<file path="src/rtl/pixel_scan_gen.sv">
`default_nettype none
// ============================================================================
//  Module   : pixel_scan_gen
//  Purpose  : Raster coordinate generator. Sweeps (x, y) over a programmable
//             active area and presents each coordinate as a valid/ready beat
//             with start-of-frame and end-of-line markers. Supports
//             single-shot and continuous modes, graceful stop and a wrapping
//             frame counter.
//  Ports    : clk, rst           - clock, synchronous active-high reset
//             start, continuous  - launch control (sampled in IDLE)
//             stop               - finish current frame then go idle
//             h_active, v_active - area size, latched at each frame start
//             x, y, valid, ready - coordinate stream handshake
//             sof, eol           - frame-start / line-end markers
//             busy               - scanning in progress
//             frame_done         - one-cycle pulse after last beat of a frame
//             frame_count        - frames completed since reset (wraps)
//  Revision : 1.0  initial release
// ============================================================================
module pixel_scan_gen #(
   parameter int X_W     = 10,
   parameter int Y_W     = 10,
   parameter int FRAME_W = 16
) (
   input  logic               clk,
   input  logic               rst,
   input  logic               start,
   input  logic               continuous,
   input  logic               stop,
   input  logic [X_W-1:0]     h_active,
   input  logic [Y_W-1:0]     v_active,
   output logic [X_W-1:0]     x,
   output logic [Y_W-1:0]     y,
   output logic               valid,
   input  logic               ready,
   output logic               sof,
   output logic               eol,
   output logic               busy,
   output logic               frame_done,
   output logic [FRAME_W-1:0] frame_count
);

   typedef enum logic [0:0] {
      ST_IDLE = 1'b0,
      ST_RUN  = 1'b1
   } state_t;

   state_t               state_q, state_d;
   logic [X_W-1:0]       x_q, x_d;
   logic [Y_W-1:0]       y_q, y_d;
   logic [X_W-1:0]       h_q, h_d;
   logic [Y_W-1:0]       v_q, v_d;
   logic                 cont_q, cont_d;
   logic                 stop_pend_q, stop_pend_d;
   logic                 frame_done_q, frame_done_d;
   logic [FRAME_W-1:0]   frame_count_q, frame_count_d;

   // A zero dimension would make the frame never terminate; treat it as 1.
   logic [X_W-1:0]       w_h_lat;
   logic [Y_W-1:0]       w_v_lat;
   logic                 w_last_x;
   logic                 w_last_y;

   assign w_h_lat  = (h_active == '0) ? X_W'(1) : h_active;
   assign w_v_lat  = (v_active == '0) ? Y_W'(1) : v_active;
   assign w_last_x = (x_q == h_q - X_W'(1));
   assign w_last_y = (y_q == v_q - Y_W'(1));

   always_comb begin
      state_d       = state_q;
      x_d           = x_q;
      y_d           = y_q;
      h_d           = h_q;
      v_d           = v_q;
      cont_d        = cont_q;
      stop_pend_d   = stop_pend_q;
      frame_done_d  = 1'b0;
      frame_count_d = frame_count_q;

      case (state_q)
         ST_IDLE: begin
            // start has priority; a coincident stop is simply not looked at
            if (start) begin
               state_d     = ST_RUN;
               x_d         = '0;
               y_d         = '0;
               h_d         = w_h_lat;
               v_d         = w_v_lat;
               cont_d      = continuous;
               stop_pend_d = 1'b0;
            end
         end
         ST_RUN: begin
            if (stop) begin
               stop_pend_d = 1'b1;
            end
            if (ready) begin
               if (!w_last_x) begin
                  x_d = x_q + X_W'(1);
               end else begin
                  x_d = '0;
                  if (!w_last_y) begin
                     y_d = y_q + Y_W'(1);
                  end else begin
                     // last beat of the frame accepted
                     y_d           = '0;
                     frame_count_d = frame_count_q + FRAME_W'(1);
                     frame_done_d  = 1'b1;
                     // a stop arriving together with the last beat still counts
                     if (cont_q && !stop_pend_q && !stop) begin
                        h_d    = w_h_lat;
                        v_d    = w_v_lat;
                        cont_d = continuous;
                     end else begin
                        state_d     = ST_IDLE;
                        stop_pend_d = 1'b0;
                     end
                  end
               end
            end
         end
         default: begin
            state_d = ST_IDLE;
         end
      endcase
   end

   always_ff @(posedge clk) begin
      if (rst) begin
         state_q       <= ST_IDLE;
         x_q           <= '0;
         y_q           <= '0;
         h_q           <= X_W'(1);
         v_q           <= Y_W'(1);
         cont_q        <= 1'b0;
         stop_pend_q   <= 1'b0;
         frame_done_q  <= 1'b0;
         frame_count_q <= '0;
      end else begin
         state_q       <= state_d;
         x_q           <= x_d;
         y_q           <= y_d;
         h_q           <= h_d;
         v_q           <= v_d;
         cont_q        <= cont_d;
         stop_pend_q   <= stop_pend_d;
         frame_done_q  <= frame_done_d;
         frame_count_q <= frame_count_d;
      end
   end

   assign valid       = (state_q == ST_RUN);
   assign busy        = (state_q == ST_RUN);
   assign x           = x_q;
   assign y           = y_q;
   assign sof         = valid && (x_q == '0) && (y_q == '0);
   assign eol         = valid && w_last_x;
   assign frame_done  = frame_done_q;
   assign frame_count = frame_count_q;

endmodule
`default_nettype wire
</file>
<file path="config.mk">
export PLATFORM = ihp-sg13g2
export DESIGN_NAME = pixel_scan_gen
export DESIGN_NICKNAME = d
export VERILOG_FILES = /design/src/rtl/pixel_scan_gen.sv
export SDC_FILE = /design/constraint.sdc
export NUM_CORES = 1
export LEC_CHECK = 0
export BUFFER_PORTS_ARGS = -buffer_cell sg13g2_buf_2
export CAP_MARGIN = 20
export CORE_ASPECT_RATIO = 1.2
export CORE_UTILIZATION = 40
export DETAILED_ROUTE_END_ITERATION = 10
export GPL_ROUTABILITY_DRIVEN = 0
export SKIP_CTS_REPAIR_TIMING = 1
export SLEW_MARGIN = 20
export SYNTH_ARGS = -nofsm -noshare
export SYNTH_HDL_FRONTEND = slang
export SYNTH_SLANG_ARGS = --single-unit
export TNS_END_PERCENT = 1
</file>
<file path="constraint.sdc">
create_clock -name clk -period 2.5 [get_ports clk]
set_input_delay 0.25 -clock clk [delete_from_list [all_inputs] [get_ports clk]]
set_output_delay 0.25 -clock clk [all_outputs]
set_load 0.01 [all_outputs]
</file>
Word-level counts from Yosys, hierarchy flattened
Index checks and enable logic that the tools add are counted.

operators by class
  eq/ne operators = 7
  multiplexer cells = 42
  add/subtract/negate cells = 5
  reduce and logical (&&, ||, !) cells = 16
  bitwise gates (word level) = 3

operator list
  cell                     count
  $mux W10                 18
  $pmux W10 S2             4
  $logic_not A10 Y1        4
  $add A10 B1 Y10 const B  2
  $eq A10 B10 Y1           2
  $sub A10 B1 Y10 const B  2
  $mux W1                  17
  $add A16 B1 Y16 const B  1
  $ne A2 B1 Y1 const B     3
  $pmux W1 S2              3
  $logic_and A1 B1 Y1      5
  $reduce_and A5 Y1        1
  $ne A2 B2 Y1 const B     2
  $reduce_and A4 Y1        1
  $reduce_or A4 Y1         1
  $not A1 Y1               3
  $reduce_and A3 Y1        1
  $logic_not A1 Y1         2
  $reduce_and A2 Y1        1

word-level totals
  bits of input ports = 26
  flip-flop bits (word level) = 60

Depth between registers and ports, before layout
Gate-level depths: netlist (run 1).

  depth after elaboration = 8
  depth in mapped cells = 11

Worst setup path before layout (run 1)
No wires, ideal clock.

  path kind = register -> register
  start point = reg h_q[0]
  end point = reg frame_count_q[15] (netlist: frame_count[15])
  library setup time = 0.118 ns
  arrival = 1.615 ns
  clock period less this slack = 1.733 ns
  cell stages (with the launch flop) = 10
  required time = 2.382 ns
  slack = 0.767 ns
  path buffers = 1
  cells stage by stage = dfrbpq_1 -> buf_16 -> or4_1 -> nor4_2 -> mux2_1 -> a21o_2 -> nand4_1 -> nor4_2 -> nand4_1 -> mux2_1

on the way
  word-level cells in the longest chain between the ends = 3

RTL lines
  element                      RTL line  source
  start: declaration           51        logic [X_W-1:0] h_q, h_d;
  start signal: assignment     133       h_q <= X_W'(1);
  start signal: assignment     143       h_q <= h_d;
  $sub A10 B1 Y10              66        assign w_last_x = (x_q == h_q - X_W'(1));
  $eq A10 B10 Y1               66
  $reduce_and A4 Y1 (no line)  -
  end signal: assignment       148       frame_count_q <= frame_count_d;
  end: declaration             56        logic [FRAME_W-1:0] frame_count_q, frame_count_d;

Every way passes these cells.
A chain may end at the register's enable or synchronous reset.

Final worst setup path (run 1)
  start point = reg h_q[2]
  end point = out eol

on the way
  word-level cells in the longest chain between the ends = 3

RTL lines
  element              RTL line  source
  $sub A10 B1 Y10      66
  $eq A10 B10 Y1       66
  $logic_and A1 B1 Y1  157       assign eol = valid && w_last_x;
  end: declaration     37        output logic eol,

Every way passes these cells.

==> flow_metrics.env, run 1 <==
export IMPL_synth_seq_area_share=0.419
export IMPL_period_share=0.848
export IMPL_syn_area_per_cell_um2=15.5
export IMPL_use_metal3=0.108
export IMPL_dieWidth_um=156
export IMPL_min_from="continuous"
export IMPL_setup_viol=0
export IMPL_placementRows=38
export IMPL_worst_pin_slew_ns=0.430
export IMPL_fmax_ghz=0.472
export IMPL_violations="max-fanout violations"
export IMPL_ff2ff_path_depth=9
export IMPL_overflow=0
export IMPL_final_common_cell="buf_2"
export IMPL_hold_violations=0
export IMPL_antenna_violating_nets_post_route=0
export IMPL_hold_ws_ns=0.137
export IMPL_antenna_cells=0
export IMPL_ios=67
export IMPL_grt_max_degree=17
export IMPL_reg2reg_to="frame_count[7]"
export IMPL_wl_per_cell_um=23.0
export IMPL_grt_metal2_usage=0.172
export IMPL_p_leak_nw=580
export IMPL_syn_to_final_growth_pct=23.7
export IMPL_route_detailed_drc=0
export IMPL_synth_seq_cells=60
export IMPL_timing_max_cap_violations=0
export IMPL_p_per_area_mw_per_mm2=331
export IMPL_clkTransAtPathRegs_ns=0.03
export IMPL_yosys_area_top_type="dfrbpq_1"
export IMPL_grt_use_metal4=0
export IMPL_vias=3425
export IMPL_required_ns=2.25
export IMPL_hold_depth=3
export IMPL_synth_warnings=1
export IMPL_final_max_slew_viol_count=0
export IMPL_nNetsFinal=614
export IMPL_crit_type="reg -> out"
export IMPL_holdPathEnd="cont_q"
export IMPL_globalRouteTotalUtil=0.0685
export IMPL_fin_tns_setup_ns=0
export IMPL_mappedNetlistArea_mm2=0.00702
export IMPL_busiest_layer="Metal2"
export IMPL_synth_area_leaders="dfrbpq_1, mux2_1, nor2b_1"
export IMPL_grt_pass1_wl_um=21900
export IMPL_drt_total_wl_um=13600
export IMPL_final_cell_mix="buf_2, dfrbpq_1, tiehi"
export IMPL_htreeDepth=4
export IMPL_tap_cells=0
export IMPL_critPathMaxFanout=8
export IMPL_clk_latency_ns=0.29
export IMPL_critPathLaunchType="flop"
export IMPL_crit_path_end_kind="output port"
export IMPL_cp_arrival_ns=1.87
export IMPL_clock_sinks=60
export IMPL_port_buffers=66
export IMPL_synth_cell_types=34
export IMPL_vdd_drop_max_uv=5570
export IMPL_synth_top_area_share=0.419
export IMPL_status="finished, violations left"
export IMPL_ctsLongestPathBuffers=2
export IMPL_finalCriticalPeriod_ns=2.12
export IMPL_max_slew_margin=0.829
export IMPL_drive_above_1_share=0.151
export IMPL_syn_inst=453
export IMPL_drt_iter0_drc=177
export IMPL_r2r_slack_ns=0.43
export IMPL_rsz0062_at_grt="no"
export IMPL_drv_fanout=1
export IMPL_regToRegStartpoint="h_q[2]"
export IMPL_die_area_mm2=0.0281
export IMPL_clock_skew_ns=0.00470
export IMPL_hp_class="in -> reg"
export IMPL_core_area_mm2=0.0173
export IMPL_firstDrtPassIters=5
export IMPL_cts_buffers=17
export IMPL_dp_hpwl_um=10700
export IMPL_cts_tree="done"
export IMPL_cts_root_buf="buf_8"
export IMPL_grt_antenna_before_repair=0
export IMPL_grt_pass1_vias=3469
export IMPL_vias_per_cell=5.81
export IMPL_start_util=0.406
export IMPL_fp_dieH_um=180
==> routing by layer <==
layer   vias up  wire length [um]
Metal2     1528              7220
Metal5        -                 0
Metal3       71              5920
Metal1     1826                 -
Metal4        0               446
==> metrics by stage <==
step | utilization | setup WS [ns] | instances | instance area (um2) | power (mW)
after detailed placement | 0.457 | 0.472 | 569 | 7910 | 1.57
after global routing | 0.502 | 0.244 | 590 | 8690 | 2.98
after CTS | 0.502 | 0.354 | 590 | 8690 | 2.90
final | 0.502 | 0.379 | 590 | 8690 | 2.88
after floorplan | - | 0.767 | 512 | 7450 | 1.52
after global placement | 0.457 | 0.581 | 569 | 7910 | 1.57
==> Yosys cell counts (all sizes together) <==
cell and number:
a21oi 21, a21o 3, nand3b 6, a22oi 8, or4 5, nand2 24
nor4 16, and4 9, nand3 21, mux2 31, xnor2 16, inv 16
and3 1, tiehi 1, buf 37, or2 6, and2 14, nand4 9
nor2 43, o21ai 20, or3 4, nor2b 42, a221oi 5, xor2 12
nand2b 6, nor3 17, dfrbpq 60
==> kinds of logic (layout without fill, tap and decap cells) <==
| logic type | count (synthesis) | after routing | synth area share |
|---|---|---|---|
| flip-flops | 60 | 60 | 0.419 |
| multiplexers | 31 | 31 | 0.0801 |
| buffers and inverters | 53 | 131 | 0.0602 |
| AO/OA/AOI/OAI | 57 | 57 | 0.0814 |
| XOR/XNOR | 28 | 28 | 0.0579 |
| AND/OR/NAND/NOR | 223 | 223 | 0.301 |
| other | 1 | 60 | 0.00103 |
==> worst max-delay path, stage by stage (launching register included) <==
cell      delay [ns]
dfrbpq_1        0.23
or4_1           0.25
nor4_2          0.14
mux2_1          0.13
a21o_2          0.11
and4_1          0.28
buf_1           0.20
and2_1          0.14
buf_2           0.09
==> how the worst max path moves through the flow <==
stage            from         endpoint  slack [ns]  cells after the start
2_1_floorplan  h_q[0]  frame_count[15]        0.77                      9
3_5_place_dp   h_q[2]   frame_count[5]        0.47                      9
3_3_place_gp   h_q[2]   frame_count[3]        0.58                      9
6_report       h_q[2]              eol        0.38                      8
5_1_grt        h_q[2]              eol        0.24                      8
4_1_cts        h_q[2]              eol        0.35                      8
==> registers in the layout, indices dropped and copies added, names as in the netlist <==
signal,count
frame_count,16
h_q,10
v_q,10
x,10
y,10
busy,1
cont_q,1
frame_done,1
stop_pend_q,1
==> final cells by class <==
type,instances,area (um2)
Fill cell,1037,8620
Clock inverter,4,21.8
Timing Repair Buffer,94,802
Multi-Input combinational cell,339,3650
Clock buffer,17,749
Inverter,16,87.1
Tie cell,60,435
Sequential cell,60,2940
==> where the power goes <==
group	total, mW	switching (mW)	internal, mW
registers	1.35	0.0198	1.33
clock network	1.31	0.354	0.960
logic	0.213	0.119	0.0946
No activity file was read; power rests on OpenSTA's default activity.
==> run 2: changes to the inputs <==
Clock period 2.5 ns to 1.7 ns, I/O delays scaled along.
==> run 2 against run 1 <==
  * The run ends with max-fanout violations, negative setup slack unresolved
  * Cell count grew 6.9%
  * First-iteration DRC count decreased by 6.8%
  * Hold slack got worse by 0.082 ns
  * Sequential share of layout area is 1.6 points lower
  * Global-route usage up 0.26 points
  * Critical path depth did not move
  * Sequential cell count unchanged
  * Clock skew increased by 0.0025 ns
  * Count of clock-buffer cells in the layout stayed put
  * Via count rose by 3.4%
  * Register-to-register slack worse by 0.53 ns
  * Critical path type unchanged
  * Largest cell class unchanged
  * Largest power group unchanged
==> flow_metrics.env, run 2 (same netlist as run 1, synthesis figures left out) <==
export IMPL_hold_ws_ns=0.0549
export IMPL_timing_max_cap_violations=0
export IMPL_clk_latency_ns=0.29
export IMPL_dp_hpwl_um=11600
export IMPL_wl_per_cell_um=22.9
export IMPL_rsz0062_at_grt="yes"
export IMPL_max_slew_margin=0.892
export IMPL_final_common_cell="buf_2"
export IMPL_grt_antenna_before_repair=0
export IMPL_fin_tns_setup_ns=-2.19
export IMPL_fmax_ghz=0.552
export IMPL_antenna_violating_nets_post_route=0
export IMPL_overflow=0
export IMPL_setup_viol=38
export IMPL_crit_type="reg -> out"
export IMPL_cp_arrival_ns=1.64
export IMPL_grt_pass1_wl_um=22600
export IMPL_seqCellArea_mm2=0.00294
export IMPL_route_detailed_drc=0
export IMPL_critPathLaunchType="flop"
export IMPL_critPathMaxFanout=7
export IMPL_cts_root_buf="buf_8"
export IMPL_wl_metal3_um=5710
export IMPL_firstDrtPassIters=4
export IMPL_ctsLongestPathBuffers=2
export IMPL_p_per_area_mw_per_mm2=470
export IMPL_fp_dieH_um=180
export IMPL_nNetsFinal=655
export IMPL_vdd_drop_max_uv=14000
export IMPL_start_util=0.406
export IMPL_clkTransAtPathRegs_ns=0.03
export IMPL_hp_class="in -> reg"
export IMPL_worst_pin_slew_ns=0.272
export IMPL_antenna_cells=0
export IMPL_cts_buffers=17
export IMPL_cts_tree="done"
export IMPL_port_buffers=66
export IMPL_core_area_mm2=0.0173
export IMPL_multi_input_area_mm2=0.00369
export IMPL_clock_skew_ns=0.00724
export IMPL_violations="max-fanout violations, negative setup slack"
export IMPL_status="finished, violations left"
export IMPL_ios=67
export IMPL_period_share=1.07
export IMPL_drv_fanout=1
export IMPL_grt_max_degree=17
export IMPL_dieWidth_um=156
export IMPL_required_ns=1.53
export IMPL_largest_reg_flops=16
export IMPL_wl_metal4_um=315
export IMPL_drt_total_wl_um=14500
export IMPL_tap_cells=0
export IMPL_clock_sinks=60
export IMPL_final_cell_mix="buf_2, tiehi, dfrbpq_1"
export IMPL_placementRows=38
export IMPL_drive_above_1_share=0.177
export IMPL_die_area_mm2=0.0281
export IMPL_crit_path_end_kind="output port"
export IMPL_wl_metal2_um=8420
export IMPL_final_max_slew_viol_count=0
export IMPL_fill_cells=1021
export IMPL_hold_violations=0
export IMPL_worst_slack_ns=-0.113
export IMPL_htreeDepth=4
export IMPL_grt_pass1_vias=3517
export IMPL_vias=3541
export IMPL_globalRouteTotalUtil=0.0711
export IMPL_vias_per_cell=5.61
export IMPL_syn_to_final_growth_pct=30.1
export IMPL_finalCriticalPeriod_ns=1.81
export IMPL_drt_iter0_drc=165
export IMPL_p_leak_nw=557
run 2: layout make-up:
cell class,instances,share of cell area
Clock buffer,17,0.0821
Clock inverter,4,0.00238
Inverter,16,0.00954
Multi-Input combinational cell,339,0.404
Sequential cell,60,0.322
Tie cell,60,0.0477
Timing Repair Buffer,135,0.133
run 2: where the power goes:
group          internal (mW)  total [mW]  switching (mW)
registers               1.96        1.98          0.0236
clock network           1.41        1.94           0.526
logic                  0.177       0.375           0.198
run 2: worst paths after layout:
check             startpoint              to  slack, ns  depth (start not counted)
setup reg to reg      h_q[2]  frame_count[3]      -0.10                         11
hold / removal    continuous          cont_q       0.05                          3
hold reg to reg       cont_q          cont_q       0.30                          2
setup / recovery      h_q[2]             eol      -0.11                          8
run 2: per-stage QoR:
step | power, mW | worst slack (ns) | util | cells | area (um2)
CTS | 4.30 | -0.284 | 0.521 | 626 | 9010
global placement | 2.34 | -0.0214 | 0.476 | 605 | 8240
floorplan | 2.23 | -0.0181 | - | 512 | 7450
finish | 4.29 | -0.113 | 0.528 | 631 | 9130
detailed placement | 2.34 | -0.100 | 0.476 | 605 | 8240
global route | 4.42 | -0.236 | 0.528 | 631 | 9130
run 2: routing by layer:
| layer | track usage | part of all wire |
|---|---|---|
| Metal5 | 0 | 0.00076 |
| Metal4 | 0.000786 | 0.022 |
| Metal3 | 0.104 | 0.40 |
| Metal2 | 0.188 | 0.58 |
run 2: worst max-delay path: stages, from the launching register on:
cell	delay, ns
dfrbpq_2	0.20
nor4_2	0.22
xnor2_1	0.14
nand2_1	0.07
o21ai_1	0.15
and4_2	0.27
buf_8	0.11
and2_1	0.09
buf_2	0.09
